$ cat config.mk
export PLATFORM = asap7
export DESIGN_NAME = calc3_port_sched
export DESIGN_NICKNAME = d
export VERILOG_FILES = /design/src/rtl/calc3_sched_pkg.sv /design/src/rtl/calc3_tag_scoreboard.sv /design/src/rtl/calc3_port_sched.sv
export SDC_FILE = /design/constraint.sdc
export NUM_CORES = 1
export LEC_CHECK = 0
export BUFFER_PORTS_ARGS = -buffer_cell BUFx2_ASAP7_75t_R
export CORE_AREA = 2 2 15.6 15.8
export CORNER = TC
export CTS_BUF_LIST = BUFx2_ASAP7_75t_R BUFx4_ASAP7_75t_R BUFx8_ASAP7_75t_R
export CTS_CLUSTER_DIAMETER = 5
export CTS_CLUSTER_SIZE = 14
export DETAILED_ROUTE_END_ITERATION = 16
export DIE_AREA = 0 0 17.6 17.8
export GPL_TIMING_DRIVEN = 0
export PLACE_DENSITY = 0.85
export SYNTH_ARGS = -nofsm -noshare
export SYNTH_HDL_FRONTEND = slang
export SYNTH_SLANG_ARGS = --single-unit
$ cat constraint.sdc
# times in ps, capacitances in fF
create_clock -name c_clk -period 1580 [get_ports c_clk]
set_clock_uncertainty 20 [all_clocks]
set_input_delay 316 -clock c_clk [delete_from_list [all_inputs] [get_ports c_clk]]
set_output_delay 316 -clock c_clk [all_outputs]
set_load 0.5 [all_outputs]
$ cat src/rtl/calc3_sched_pkg.sv
// Shared types, command/response codes and command classification for the
// calc3 per-port issue scheduler.
package calc3_sched_pkg;

  localparam int TAG_W = 2;
  localparam int CNT_W = 10;

  localparam logic [3:0] CMD_NOP   = 4'd0;
  localparam logic [3:0] CMD_ADD   = 4'd1;
  localparam logic [3:0] CMD_SUB   = 4'd2;
  localparam logic [3:0] CMD_SHL   = 4'd5;
  localparam logic [3:0] CMD_SHR   = 4'd6;
  localparam logic [3:0] CMD_STORE = 4'd9;
  localparam logic [3:0] CMD_FETCH = 4'd10;
  localparam logic [3:0] CMD_BRZ   = 4'd12;

  localparam logic [1:0] RESP_NONE = 2'd0;
  localparam logic [1:0] RESP_OK   = 2'd1;
  localparam logic [1:0] RESP_ERR  = 2'd2;

  typedef logic [TAG_W-1:0] tag_t;
  typedef logic [3:0]       reg_t;
  typedef logic [3:0]       cmd_t;
  typedef logic [31:0]      data_t;

  // One scoreboard slot: valid doubles as the busy bit for the tag
  typedef struct packed {
    logic valid;
    logic writes_r1;
    reg_t r1;
  } sb_entry_t;

  typedef struct packed {
    logic reads_d1;
    logic reads_d2;
    logic writes_r1;
    logic serialising;
  } cmd_class_t;

  typedef struct packed {
    cmd_t  cmd;
    reg_t  d1;
    reg_t  d2;
    reg_t  r1;
    data_t data;
    tag_t  tag;
  } req_t;

  typedef struct packed {
    logic       valid;
    tag_t       tag;
    logic [1:0] resp;
    data_t      data;
    logic       timeout;
  } cpl_t;

  // Register usage of a command; anything unrecognised is treated as serialising
  function automatic cmd_class_t cmd_class(input cmd_t cmd);
    cmd_class_t c;
    c = '0;
    case (cmd)
      CMD_ADD, CMD_SUB, CMD_SHL, CMD_SHR: begin
        c.reads_d1  = 1'b1;
        c.reads_d2  = 1'b1;
        c.writes_r1 = 1'b1;
      end
      CMD_STORE: c.writes_r1 = 1'b1;
      CMD_FETCH: c.reads_d1  = 1'b1;
      CMD_NOP, CMD_BRZ: c.serialising = 1'b1;
      default:   c.serialising = 1'b1;
    endcase
    return c;
  endfunction

endpackage

$ cat src/rtl/calc3_tag_scoreboard.sv
// Tag bookkeeping: busy bitmap, destination registers, per-tag timeout
// counters, lowest-free allocation, hazard compare and retire arbitration.
module calc3_tag_scoreboard
  import calc3_sched_pkg::*;
#(
  parameter int NUM_TAGS     = 4,
  parameter int TIMEOUT      = 64,
  parameter int HAZARD_CHECK = 1
) (
  input  logic                c_clk,
  input  logic                reset,
  input  logic                alloc_en,
  input  cmd_class_t          alloc_cls,
  input  reg_t                new_d1,
  input  reg_t                new_d2,
  input  reg_t                new_r1,
  input  logic                resp_valid,
  input  tag_t                resp_tag,
  output tag_t                alloc_tag,
  output logic                tag_free,
  output logic                hazard,
  output logic                ser_block,
  output logic [NUM_TAGS-1:0] busy,
  output logic                ret_valid,
  output tag_t                ret_tag,
  output logic                ret_timeout,
  output logic                ret_spurious
);

  localparam logic [CNT_W-1:0] CNT_LIM = CNT_W'(TIMEOUT - 1);

  sb_entry_t [NUM_TAGS-1:0]            ent_q, ent_d;
  logic      [NUM_TAGS-1:0]            ser_q, ser_d;
  logic      [NUM_TAGS-1:0][CNT_W-1:0] cnt_q, cnt_d;
  logic      [NUM_TAGS-1:0]            to_req;
  logic                                hz;

  // Busy view, timeout requests and lowest-numbered free tag
  always_comb begin
    tag_free  = 1'b0;
    alloc_tag = '0;
    for (int t = 0; t < NUM_TAGS; t++) begin
      busy[t]   = ent_q[t].valid;
      to_req[t] = ent_q[t].valid && (cnt_q[t] >= CNT_LIM);
    end
    for (int t = NUM_TAGS - 1; t >= 0; t--) begin
      if (!ent_q[t].valid) begin
        tag_free  = 1'b1;
        alloc_tag = tag_t'(t);
      end
    end
  end

  // Register hazards of the presented command against in-flight writers
  always_comb begin
    hz = 1'b0;
    for (int t = 0; t < NUM_TAGS; t++) begin
      if (ent_q[t].valid && ent_q[t].writes_r1) begin
        if (alloc_cls.reads_d1  && ent_q[t].r1 == new_d1) hz = 1'b1;
        if (alloc_cls.reads_d2  && ent_q[t].r1 == new_d2) hz = 1'b1;
        if (alloc_cls.writes_r1 && ent_q[t].r1 == new_r1) hz = 1'b1;
      end
    end
    hazard    = (HAZARD_CHECK != 0) && hz;
    ser_block = |(ser_q & busy);
  end

  // One retirement per cycle: a real response beats any pending timeout
  always_comb begin
    ret_valid    = 1'b0;
    ret_tag      = '0;
    ret_timeout  = 1'b0;
    ret_spurious = resp_valid && !ent_q[resp_tag].valid;
    if (resp_valid && ent_q[resp_tag].valid) begin
      ret_valid = 1'b1;
      ret_tag   = resp_tag;
    end else begin
      for (int t = NUM_TAGS - 1; t >= 0; t--) begin
        if (to_req[t]) begin
          ret_valid   = 1'b1;
          ret_tag     = tag_t'(t);
          ret_timeout = 1'b1;
        end
      end
    end
  end

  // Next state: count, retire, then allocate (never the same tag)
  always_comb begin
    ent_d = ent_q;
    ser_d = ser_q;
    cnt_d = cnt_q;
    for (int t = 0; t < NUM_TAGS; t++) begin
      if (ent_q[t].valid && !to_req[t]) cnt_d[t] = cnt_q[t] + CNT_W'(1);
    end
    if (ret_valid) ent_d[ret_tag].valid = 1'b0;
    if (alloc_en) begin
      ent_d[alloc_tag].valid     = 1'b1;
      ent_d[alloc_tag].writes_r1 = alloc_cls.writes_r1;
      ent_d[alloc_tag].r1        = new_r1;
      ser_d[alloc_tag]           = alloc_cls.serialising;
      cnt_d[alloc_tag]           = '0;
    end
  end

  // Scoreboard state; reset drops all in-flight operations
  always_ff @(posedge c_clk or posedge reset) begin
    if (reset) begin
      ent_q <= '0;
      ser_q <= '0;
      cnt_q <= '0;
    end else begin
      ent_q <= ent_d;
      ser_q <= ser_d;
      cnt_q <= cnt_d;
    end
  end

endmodule

$ cat src/rtl/calc3_port_sched.sv
// Per-port calc3 issue controller: host handshake, one-cycle request
// register and one-per-cycle completion register around the tag scoreboard.
module calc3_port_sched
  import calc3_sched_pkg::*;
#(
  parameter int NUM_TAGS     = 4,
  parameter int TIMEOUT      = 64,
  parameter int HAZARD_CHECK = 1
) (
  input  logic                c_clk,
  input  logic                reset,
  input  logic                host_valid,
  output logic                host_ready,
  input  logic [3:0]          host_cmd,
  input  logic [3:0]          host_d1,
  input  logic [3:0]          host_d2,
  input  logic [3:0]          host_r1,
  input  logic [31:0]         host_data,
  output logic [3:0]          req_cmd,
  output logic [3:0]          req_d1,
  output logic [3:0]          req_d2,
  output logic [3:0]          req_r1,
  output logic [31:0]         req_data,
  output logic [1:0]          req_tag,
  input  logic [1:0]          out_resp,
  input  logic [1:0]          out_tag,
  input  logic [31:0]         out_data,
  output logic                cpl_valid,
  output logic [1:0]          cpl_tag,
  output logic [1:0]          cpl_resp,
  output logic [31:0]         cpl_data,
  output logic                cpl_timeout,
  output logic [NUM_TAGS-1:0] busy_tags,
  output logic                spurious_err
);

  cmd_class_t host_cls;
  tag_t       alloc_tag, ret_tag;
  logic       tag_free, hazard, ser_block, accept, resp_valid;
  logic       ret_valid, ret_timeout, ret_spurious;
  req_t       req_q, req_d;
  cpl_t       cpl_q, cpl_d;
  logic       spur_q, spur_d;

  assign host_cls   = cmd_class(host_cmd);
  assign resp_valid = (out_resp != RESP_NONE);
  // Ready never looks at host_valid, only at registered state and the command
  assign host_ready = tag_free && !hazard && !ser_block &&
                      !(host_cls.serialising && (busy_tags != '0));
  assign accept     = host_valid && host_ready;

  calc3_tag_scoreboard #(
    .NUM_TAGS     (NUM_TAGS),
    .TIMEOUT      (TIMEOUT),
    .HAZARD_CHECK (HAZARD_CHECK)
  ) u_sb (
    .c_clk        (c_clk),
    .reset        (reset),
    .alloc_en     (accept),
    .alloc_cls    (host_cls),
    .new_d1       (host_d1),
    .new_d2       (host_d2),
    .new_r1       (host_r1),
    .resp_valid   (resp_valid),
    .resp_tag     (out_tag),
    .alloc_tag    (alloc_tag),
    .tag_free     (tag_free),
    .hazard       (hazard),
    .ser_block    (ser_block),
    .busy         (busy_tags),
    .ret_valid    (ret_valid),
    .ret_tag      (ret_tag),
    .ret_timeout  (ret_timeout),
    .ret_spurious (ret_spurious)
  );

  // Request lines carry the accepted command for exactly one cycle
  always_comb begin
    req_d = '0;
    if (accept) begin
      req_d.cmd  = host_cmd;
      req_d.d1   = host_d1;
      req_d.d2   = host_d2;
      req_d.r1   = host_r1;
      req_d.data = host_data;
      req_d.tag  = alloc_tag;
    end
  end

  // Completion strobe; timeouts report RESP_NONE with zero data
  always_comb begin
    cpl_d  = '0;
    spur_d = spur_q | ret_spurious;
    if (ret_valid) begin
      cpl_d.valid   = 1'b1;
      cpl_d.tag     = ret_tag;
      cpl_d.timeout = ret_timeout;
      if (!ret_timeout) begin
        cpl_d.resp = out_resp;
        cpl_d.data = out_data;
      end
    end
  end

  // Output registers
  always_ff @(posedge c_clk or posedge reset) begin
    if (reset) begin
      req_q  <= '0;
      cpl_q  <= '0;
      spur_q <= 1'b0;
    end else begin
      req_q  <= req_d;
      cpl_q  <= cpl_d;
      spur_q <= spur_d;
    end
  end

  assign req_cmd      = req_q.cmd;
  assign req_d1       = req_q.d1;
  assign req_d2       = req_q.d2;
  assign req_r1       = req_q.r1;
  assign req_data     = req_q.data;
  assign req_tag      = req_q.tag;
  assign cpl_valid    = cpl_q.valid;
  assign cpl_tag      = cpl_q.tag;
  assign cpl_resp     = cpl_q.resp;
  assign cpl_data     = cpl_q.data;
  assign cpl_timeout  = cpl_q.timeout;
  assign spurious_err = spur_q;

endmodule

# Word-level counts from Yosys, hierarchy flattened
# Index checks and enable logic that the tools add are counted.
# word_totals
regBits	157
inputBits	87
out_inout_bits	94
# classes
addsub	4
n_lt_le_gt_ge	9
eq_ne	18
mux	68
n_bitwise	4
n_reduce_logical	48
# ops
cell	count
$bwmux 24	4
$mux 10	5
$mux 50	1
$demux 6 s2	4
$eq 4x4->1	12
$mux 24	2
$add 10x1->10 const B	4
$and 40x40->40	1
$ge 10x6->1 const B	4
$mux 40	1
$not 40->40	1
$mux 38	1
$mux 34	1
$logic_and 1x1->1	33
$mux 1	31
$demux 10 s2	1
$mux 2	9
$mux 6	3
$bmux 6 s2	1
$reduce_or 5->1	2
$lt 2x3->1 const B	3
$eq 4x3->1 const B	2
$eq 4x4->1 const B	2
$logic_not 1->1	8
13 further kinds	15

# Logic depth before layout (Yosys ltp)
# Gate-level depths: netlist (run 1).
# depth
depth_word	26
ltp_mapped	10
depth_no_buf	8

# Hierarchy
# From an unflattened synthesis (run 1), not the netlist that was laid out.
# unflattened
cells_unflattened	683
area_unflattened_um2	108.898
# by_module_without_submodules
mod	instances	cells_per_inst	area_per_inst_um2
calc3_tag_scoreboard	1	381	59.370
calc3_port_sched	1	302	49.528

# Worst setup path after synthesis (run 1)
# No wires, ideal clock.
# synth_path
path_type	input -> output
from	input host_r1[1]
to	output host_ready
arrival_ps	483.6
t_required_ps	1244.0
setup_slack_ps	760.4
stages	6
n_path_buf	1
path_cell_list	BUFx2 > XNOR2x2 > OR5x1 > AND2x2 > AO21x1 > AND4x1
# synth_between
elab_chain_len	20
# synth_rtl
element	line	source
start, declared	calc3_port_sched.sv:17	input logic [3:0] host_r1,
$eq 4x4->1	calc3_tag_scoreboard.sv:61	if (alloc_cls.writes_r1 && ent_q[t].r1 == new_r1) hz = 1'b1;
$logic_and 1x1->1	calc3_tag_scoreboard.sv:61	
$mux 1	calc3_tag_scoreboard.sv:61	
$mux 1	calc3_tag_scoreboard.sv:58	if (ent_q[t].valid && ent_q[t].writes_r1) begin
$mux 1	calc3_tag_scoreboard.sv:59	if (alloc_cls.reads_d1 && ent_q[t].r1 == new_d1) hz = 1'b1;
$mux 1	calc3_tag_scoreboard.sv:60	if (alloc_cls.reads_d2 && ent_q[t].r1 == new_d2) hz = 1'b1;
$mux 1	calc3_tag_scoreboard.sv:61	
$mux 1	calc3_tag_scoreboard.sv:58	
[2 not listed]	n/a	
$mux 1	calc3_tag_scoreboard.sv:61	
$mux 1	calc3_tag_scoreboard.sv:58	
$mux 1	calc3_tag_scoreboard.sv:59	
$mux 1	calc3_tag_scoreboard.sv:60	
$mux 1	calc3_tag_scoreboard.sv:61	
$mux 1 *	calc3_tag_scoreboard.sv:58	
$logic_not 1->1 *	calc3_port_sched.sv:48	assign host_ready = tag_free && !hazard && !ser_block &&
$logic_and 1x1->1 * (3 in series)	calc3_port_sched.sv:48	
end, declared	calc3_port_sched.sv:13	output logic host_ready,
# Mark *: on every way between the ends. The rest lies on a longest branch, timed or not.

# Final worst setup path (run 1)
# layout_path
from	input host_d2[1]
to	output host_ready
# layout_between
elab_chain_len	21
# layout_rtl
element	line	source
start, declared	calc3_port_sched.sv:16	input logic [3:0] host_d2,
$eq 4x4->1	calc3_tag_scoreboard.sv:60	
$logic_and 1x1->1	calc3_tag_scoreboard.sv:60	
$mux 1	calc3_tag_scoreboard.sv:60	
$mux 1	calc3_tag_scoreboard.sv:61	
$mux 1	calc3_tag_scoreboard.sv:58	
$mux 1	calc3_tag_scoreboard.sv:59	
$mux 1	calc3_tag_scoreboard.sv:60	
$mux 1	calc3_tag_scoreboard.sv:61	
[3 not listed]	n/a	
$mux 1	calc3_tag_scoreboard.sv:61	
$mux 1	calc3_tag_scoreboard.sv:58	
$mux 1	calc3_tag_scoreboard.sv:59	
$mux 1	calc3_tag_scoreboard.sv:60	
$mux 1	calc3_tag_scoreboard.sv:61	
$mux 1 *	calc3_tag_scoreboard.sv:58	
$logic_not 1->1 *	calc3_port_sched.sv:48	
$logic_and 1x1->1 * (3 in series)	calc3_port_sched.sv:48	
# Marked as above.

==> flow_summary.yaml, run 1 <==
worst_setup_path:
  crit_end: "host_ready"
  ff2ff_path_depth: 8
  r2r_slack_ps: 1171
  cp_max_fo: 5
  crit_path_frequent_cell: "BUFx2"
  r2r-end: "u_sb.cnt_q[23]$_DFF_PP0_"
  crit_start: "host_d2[1]"
  slowest_delay_ps: 47
  r2r-start: "u_sb.ent_q[15]$_DFFE_PP0P_"
  cp-end-kind: "output pin"
  cp_slowest_cell: "OR5x1"
  required_ps: 1244
  worstSetupStartpointType: "input port"
  arrival_ps: 524
  cp_cell_sequence: "BUFx2 > XNOR2x2 > OR5x1 > OA22x2 > AO221x1 > AND4x1 > BUFx2"
  path_class: "input port to output pin"
place:
  hpwl_mm: 1.74
  globalplace.congestion: 0.571
  place_inst: 1091
  portBuffers: 174
  dpl-instance-area_um2: 129
clocking:
  clk_latency_ps: 79
  cts_buffers: 17
  cts_max_level: 4
  cts-root-buf: "BUFx4"
  clock-sinks: 157
  cts_tree: "done"
  clk_path_buf_depth: 2
  cts.repair.resized: 0
  cts_setup_buffers: 0
  ctsHoldBuffers: 0
  clk_pin_slew_ps: 17
synthesis:
  synth_cell_types: 40
  yosysTopAreaCell: "DFFASRHQNx1"
  syn_area_per_cell_um2: 0.161
  syn-instance-count: 659
  ys_ff_latch: 157
  syn_area_um2: 106
  yosysWarningCount: 1
  synth_top_area_frac: 0.561
  seq_area_frac_synth: 0.561
  synthTopCellsByArea: "DFFASRHQNx1 56%, AND2x2 7.8%, XNOR2x2 5.9%"
sta:
  hold_viol: 0
  worst_pin_slew_ps: 126
  finalSetupTns_ps: 0
  max-slew-margin-rel: 0.605
  fmax_mhz: 1160
  setup_viol: 0
  slew_viol_final: 0
  rsz0062_at_grt: "false"
  finalCritPeriodShare: 0.545
  fin_crit_ps: 860
power:
  p_seq_frac: 0.391
  vdd_drop_max_uv: 1070
  power_frac_clock: 0.205
  power_density_nw_per_um2: 3020
  switching_power_uw: 139
  p_leak_uw: 0.0937
  internal_power_uw: 264
  pwr-share-comb: 0.404
  swShare: 0.345
global_routing:
  grt_pass1_wl_mm: 3.38
  grt_max_degree: 58
  track_usage: 0.0849
  grt_pass1_vias: 6571
  grt_overflow: 0
detailed_routing:
  drt_first_pass_iters: 4
  vias: 6847
  routed_wl_mm: 2.17
  drt_iter0_markers: 213
  remaining_drc_errors: 0
  routedWlPerCell_um: 1.93
  routed_via_density: 6.11
  ant_nets: 0
die:
  die_area_um2: 313
  rows: 50
  dieWidth_um: 17.6
  initial_core_util: 0.582
  core-area_um2: 182
  pin_count: 181
  dieHeight_um: 17.8
final_layout:
  design_area_um2: 133
  nets: 1097
  fillers: 925
  drive_gt1_frac: 0.420
  final_cells: 1121
  diodes: 0
  areaGrowthSynthToFinish_pct: 25.8
outcome:
  status: "finished, final reports clean"
worst_hold_path:
  holdCritPathClass: "flip-flop to flip-flop"
  min_from: "spurious_err$_DFF_PP0_"
run:
  drv_cap: 0
-- area by class of cell --
class | count | area (um2) | share of cell area
flip-flops and latches | 157 | 59.5 | 0.446
tie cells | 157 | 6.87 | 0.0515
clock inverters | 12 | 0.889 | 0.00667
repair buffers | 176 | 13.6 | 0.102
multi-input cells | 354 | 38.3 | 0.287
well taps | 100 | 2.92 | 0.0219
inverters | 112 | 4.94 | 0.0371
clock buffers | 18 | 3.08 | 0.0231
plain buffers | 35 | 3.30 | 0.0247
-- per-layer routing --
metal | routed length [um] | GRT usage | up-vias
M1 | - | - | 2602
M2 | 679 | 0.167 | 3672
M3 | 1100 | 0.175 | 427
M4 | 208 | 0.0281 | 144
M5 | 175 | 0.0461 | 2
M6 | 0 | 0 | 0
M7 | 0 | 0 | -
-- worst max-delay path, delay by kind of cell --
family | cells | cell delay (ps)
xor gates and xnor gates | 1 | 38
and+or+nand+nor | 2 | 67
buffers and inverters | 2 | 43
AOI/OAI and AO/OA | 2 | 60
-- state kept, by name (all words and copies together) (netlist names) --
| name | cells |
|---|---|
| req_tag | 2 |
| req_data | 32 |
| req_d1 | 4 |
| req_d2 | 4 |
| cpl_tag | 2 |
| req_r1 | 4 |
| cpl_valid | 1 |
| cpl_data | 32 |
| req_cmd | 4 |
| cpl_resp | 2 |
| u_sb.busy | 4 |
| spurious_err | 1 |
| u_sb.cnt_q | 40 |
| cpl_timeout | 1 |
| u_sb.ser_q | 4 |
| u_sb.ent_q | 20 |
-- through the flow --
step	util	hold slack, ps	power [uW]	worst slack, ps
after floorplan	-	33.5	283	760
after global placement	0.705	34.9	320	707
after detailed placement	0.710	35.6	324	718
after CTS	0.732	35.1	405	718
after global routing	0.732	37.1	418	713
final	0.732	34.9	403	720
-- how the worst min path moves through the flow --
stage | end | slack (ps) | cells after the start
finish | spurious_err$_DFF_PP0_ | 35 | 1
global route | spurious_err$_DFF_PP0_ | 37 | 1
CTS | spurious_err$_DFF_PP0_ | 35 | 1
detailed placement | spurious_err$_DFF_PP0_ | 36 | 1
global placement | spurious_err$_DFF_PP0_ | 35 | 1
floorplan | spurious_err$_DFF_PP0_ | 34 | 1
-- cell families (layout without fill, tap and decap cells) --
kind of cell / Yosys count / count (layout) / share of synthesized area
AOI/OAI and AO/OA: 70 / 70 / 0.0741
xor gates and xnor gates: 47 / 47 / 0.0712
buffers and inverters: 147 / 353 / 0.0773
DFF: 157 / 157 / 0.561
other: 1 / 157 / 0.000413
and+or+nand+nor: 237 / 237 / 0.216
-- layout by cell type, fill, tap and decap left out, drive strengths merged, types with 5 or more instances in the layout --
cell / netlist / layout
AND2: 95 / 95
AND3: 18 / 18
AND4: 22 / 22
AO21: 23 / 23
AO22: 5 / 5
AOI21: 12 / 12
BUF: 35 / 229
DFFASRHQN: 157 / 157
INV: 112 / 124
NAND2: 17 / 17
NOR2: 33 / 33
OAI21: 11 / 11
OR2: 17 / 17
OR3: 16 / 16
OR4: 5 / 5
OR5: 10 / 10
TIEHI: 1 / 157
XNOR2: 40 / 40
XOR2: 7 / 7
-- synthesized netlist by cell type --
master	number
XNOR2x2	39
NAND2x2	1
AND5x2	1
AND2x4	1
AO22x1	5
NAND3x2	1
NAND2x1	16
OAI21x1	11
OAI22x1	1
AND2x2	94
NOR2x1	27
NOR2x2	6
AO221x1	2
AND4x1	22
AND3x4	3
BUFx3	8
OR2x2	17
AOI21x1	12
AO21x1	23
NAND3x1	2
OA222x2	1
OR3x1	16
BUFx12f	1
OR4x1	5
AND3x1	11
OR5x1	10
AO222x2	1
BUFx2	20
XOR2x2	7
TIEHIx1	1
AND3x2	4
BUFx6f	6
AO32x1	2
DFFASRHQNx1	157
AOI22x1	1
INVx1	112
XNOR2x1	1
OA22x2	4
OA211x2	3
OA21x2	4
-- power groups by stage --
stage | sequential [uW] | clock (uW) | combinational, uW
finish | 158 | 82.4 | 163
global route | 160 | 86.8 | 171
CTS | 158 | 83.1 | 164
detailed placement | 160 | 0 | 163
global placement | 160 | 0 | 160
floorplan | 157 | 0 | 125
No activity file was read; power rests on OpenSTA's default activity.
==> run 2: changes to the inputs <==
CORE_AREA = 2 2 16.6 16.8   (was 2 2 15.6 15.8)
DIE_AREA = 0 0 18.6 18.8   (was 0 0 17.6 17.8)
PLACE_DENSITY = 0.78   (was 0.85)
clock period = 710 ps   (was 1580 ps; I/O delays follow)
==> run 2 against run 1 <==
Die area grew 12%. First-iteration DRC count shrank 3.8%. Largest cell class unchanged. Register-to-register slack lost 870 ps. Wire length shrank 0.83%. Combinational power grew 120%. Setup slack lost 530 ps. Hold slack gained 0.29 ps. Global-route usage shrank 0.95 points. Critical path type unchanged. Utilization shrank 9.6 points. Via count shrank 0.12%.
==> flow_summary.yaml, run 2 (synthesized netlist as in run 1, its figures left out) <==
outcome:
  status: "finished, final reports clean"
global_routing:
  grt_pass1_wl_mm: 3.33
  grt_max_degree: 58
  grt_overflow: 0
  grt_pass1_vias: 6354
  track_usage: 0.0753
die:
  initial_core_util: 0.501
  core-area_um2: 212
  dieWidth_um: 18.6
  rows: 54
  pin_count: 181
  dieHeight_um: 18.8
  die_area_um2: 350
final_layout:
  design_area_um2: 135
  nets: 1097
  fillers: 1087
  drive_gt1_frac: 0.421
  largest_register_ffs: 40
  diodes: 0
  final_cells: 1131
  areaGrowthSynthToFinish_pct: 26.9
  mostFrequentLayoutCell: "BUFx2"
  top_register: "u_sb.cnt_q"
  final_cell_mix: "195 x BUFx2, 157 x DFFASRHQNx1, 157 x TIEHIx1"
detailed_routing:
  drt_first_pass_iters: 4
  ant_nets: 0
  drt_iter0_markers: 205
  routed_via_density: 6.05
  remaining_drc_errors: 0
  routed_wl_mm: 2.15
  routedWlPerCell_um: 1.90
  vias: 6839
sta:
  max-slew-margin-rel: 0.637
  hold_viol: 0
  slew_viol_final: 0
  finalCritPeriodShare: 0.728
  setup_viol: 0
  worst_pin_slew_ps: 116
  rsz0062_at_grt: "false"
  fin_crit_ps: 517
  fmax_mhz: 1930
  whs_ps: 35.1
run:
  drv_cap: 0
power:
  pwr-share-comb: 0.397
  p_seq_frac: 0.387
  p_leak_uw: 0.0942
  internal_power_uw: 588
  swShare: 0.352
  power_frac_clock: 0.217
  power_density_nw_per_um2: 6740
  switching_power_uw: 319
  vdd_drop_max_uv: 2240
worst_setup_path:
  worstSetupStartpointType: "input port"
  cp_max_fo: 5
  cp-end-kind: "output pin"
  path_class: "input port to output pin"
  required_ps: 548
  arrival_ps: 355
clocking:
  cts.repair.resized: 0
  cts_buffers: 17
  clk_path_buf_depth: 2
  ctsHoldBuffers: 0
  cts-root-buf: "BUFx4"
  clock-sinks: 157
  clk_pin_slew_ps: 19
  clk_latency_ps: 79
  cts_max_level: 4
  cts_tree: "done"
  cts_setup_buffers: 0
worst_hold_path:
  holdCritPathClass: "flip-flop to flip-flop"
place:
  place_inst: 1099
  hpwl_mm: 1.70
  portBuffers: 174
  globalplace.congestion: 0.560
  dpl-instance-area_um2: 130
## run 2: final timing paths
| kind | from | slack (ps) | endpoint | depth (start not counted) |
|---|---|---|---|---|
| worst max-delay path | host_d2[1] | 193 | host_ready | 7 |
| worst min-delay path | spurious_err$_DFF_PP0_ | 35 | spurious_err$_DFF_PP0_ | 1 |
| worst max register to register | u_sb.ent_q[13]$_DFFE_PP0P_ | 300 | u_sb.cnt_q[23]$_DFF_PP0_ | 8 |
| worst min register to register | spurious_err$_DFF_PP0_ | 35 | spurious_err$_DFF_PP0_ | 1 |
| max in group asynchronous | reset | 448 | u_sb.cnt_q[34]$_DFF_PP0_ | 4 |
| min in group asynchronous | reset | 66 | cpl_data[19]$_DFF_PP0_ | 2 |
## run 2: power by group through the flow
stage	Sequential [uW]	Clock, uW	Combinational, uW
after CTS	351	199	364
after global routing	355	207	380
final	351	196	360
after detailed placement	356	0	363
after floorplan	350	0	279
after global placement	357	0	357
## run 2: layout make-up
type / count / area (um2) / share of cell area
Sequential cell: 157 / 59.5 / 0.442
Multi-Input combinational cell: 354 / 38.3 / 0.284
Timing Repair Buffer: 176 / 13.6 / 0.101
Tie cell: 157 / 6.87 / 0.0510
Inverter: 112 / 4.94 / 0.0367
Buffer: 35 / 3.30 / 0.0245
Tap cell: 108 / 3.15 / 0.0234
Clock buffer: 18 / 2.97 / 0.0221
Clock inverter: 14 / 1.97 / 0.0146
## run 2: metrics by stage
stage / total power [uW] / setup TNS, ps / utilization / setup slack, ps
floorplan: 629 / 0 / - / 121
global placement: 714 / -151 / 0.608 / -4.24
detailed placement: 719 / 0 / 0.612 / 192
CTS: 914 / 0 / 0.635 / 192
global route: 943 / 0 / 0.635 / 186
finish: 907 / 0 / 0.635 / 193
## run 2: critical path, cell delays in order
cell and delay, ps:
BUFx2 24, XNOR2x2 38, OR5x1 48, OA22x2 28, AO221x1 33, AND4x1 22
BUFx2 19
## run 2: layer usage
metal  GRT usage  routed length (um)
M7             0                   0
M6             0                   0
M5        0.0411                 172
M4        0.0212                 208
M3         0.146                1020
M2         0.164                 748
==> run 3: changes to the inputs <==
clock period = 450 ps   (was 710 ps; I/O delays follow)
==> run 3 against run 2 <==
Setup slack got worse by 190 ps. Combinational power grew 68%. Largest cell class unchanged. First-iteration DRC count down 2.4%.
==> flow_summary.yaml, run 3 (synthesized netlist as in run 1, its figures left out) <==
sta:
  slew_viol_final: 0
  fin_ws_ps: 1.18
  setup_viol: 0
  fmax_mhz: 2230
  max-slew-margin-rel: 0.612
  fin_crit_ps: 449
  whs_ps: 7.46
  finalCritPeriodShare: 0.997
  worst_pin_slew_ps: 124
  rsz0062_at_grt: "true"
  hold_viol: 0
clocking:
  cts-root-buf: "BUFx4"
  cts_buffers: 17
  clock-sinks: 157
  cts_tree: "done"
  clk_pin_slew_ps: 18
  cts_max_level: 4
  clk_path_buf_depth: 2
  clk_latency_ps: 80
detailed_routing:
  routed_wl_mm: 2.23
  drt_first_pass_iters: 6
  drt_iter0_markers: 200
  routed_via_density: 6.03
  vias: 6958
  remaining_drc_errors: 0
  ant_nets: 0
  routedWlPerCell_um: 1.93
worst_hold_path:
  hold_depth: 2
  holdCritPathClass: "input port to flip-flop"
final_layout:
  top_register: "u_sb.cnt_q"
  regArea_um2: 59.5
  final_cell_mix: "199 x BUFx2, 157 x DFFASRHQNx1, 157 x TIEHIx1"
  areaGrowthSynthToFinish_pct: 28.1
  diodes: 0
  utilization: 0.641
  mostFrequentLayoutCell: "BUFx2"
  fillers: 1102
  final_cells: 1153
  largest_register_ffs: 40
  nets: 1119
  drive_gt1_frac: 0.433
  multi_input_area_um2: 38.3
global_routing:
  grt_max_degree: 61
  grt_pass1_wl_mm: 3.41
  grt_pass1_vias: 6566
  grt_overflow: 0
  track_usage: 0.0772
place:
  place_ws_ps: 7.00
  place_inst: 1099
  portBuffers: 174
  hpwl_mm: 1.72
  globalplace.congestion: 0.561
outcome:
  status: "finished, final reports clean"
worst_setup_path:
  cp_max_fo: 4
  r2r-end: "u_sb.cnt_q[22]$_DFF_PP0_"
  cp_slowest_cell: "DFFASRHQNx1"
  cp.depth: 6
  crit_start: "u_sb.ent_q[19]$_DFFE_PP0P_"
  slowest_delay_ps: 75
  crit_end: "host_ready"
  r2r_slack_ps: 32
  required_ps: 340
  arrival_ps: 339
  r2r-start: "u_sb.ent_q[19]$_DFFE_PP0P_"
  cp-end-kind: "output pin"
  worstSetupStartpointType: "flip-flop"
  ff2ff_path_depth: 9
  cp_cell_sequence: "XNOR2x2 > OR5x1 > OA21x2 > AO221x1 > AND4x1 > BUFx3"
  crit_family: "flip-flops"
  path_class: "flip-flop to output pin"
  crit_buf_inv: 1
power:
  power_density_nw_per_um2: 10700
  vdd_drop_max_uv: 3230
  p_leak_uw: 0.0975
die:
  core-area_um2: 212
  die_area_um2: 350
  initial_core_util: 0.501
  dieHeight_um: 18.8
  dieWidth_um: 18.6
  rows: 54
  pin_count: 181
run:
  drv_cap: 0
run 3: per-layer routing:
layer	vias up	routed length [um]	global-route usage
M2	3758	753	0.158
M1	2648	-	-
M6	0	0	0
M4	127	219	0.0282
M7	-	0	0
M5	0	170	0.0376
M3	425	1080	0.157
run 3: final cells by class:
type,instances,share of cell area
flip-flops and latches,157,0.438
plain buffers,35,0.0244
multi-input cells,354,0.282
well taps,108,0.0232
tie cells,157,0.0506
clock inverters,10,0.00580
clock buffers,22,0.0256
inverters,112,0.0364
repair buffers,198,0.114
run 3: worst min-delay path by stage:
stage                                 startpoint                     end  slack, ps
after floorplan           spurious_err$_DFF_PP0_  spurious_err$_DFF_PP0_         34
after global placement    spurious_err$_DFF_PP0_  spurious_err$_DFF_PP0_         35
after detailed placement  spurious_err$_DFF_PP0_  spurious_err$_DFF_PP0_         35
after CTS                          host_data[10]  req_data[10]$_DFF_PP0_          6
after global routing               host_data[16]  req_data[16]$_DFF_PP0_       0.05
final                              host_data[16]  req_data[16]$_DFF_PP0_          7
run 3: timing repair:
action                                  CTS  global route
gates resized for setup                   1             1
endpoints found under the setup margin    1             1
endpoints found under the hold margin     0             4
hold buffers                              0             4
pin swaps                                12             0
setup buffers                            18             0
run 3: per-stage QoR:
step / power (uW) / setup TNS [ps] / area [um2]
after floorplan: 992 / 0 / 113
after global placement: 1130 / 0 / 129
after detailed placement: 1140 / 0 / 130
after CTS: 1460 / 0 / 135
after global routing: 1510 / -8.42 / 136
final: 1450 / 0 / 136
run 3: power by group:
group	total [uW]	switching [uW]	internal (uW)	leakage, uW
registers	547	72.2	475	0.0245
clock network	304	150	154	0.00549
logic	603	274	329	0.0675
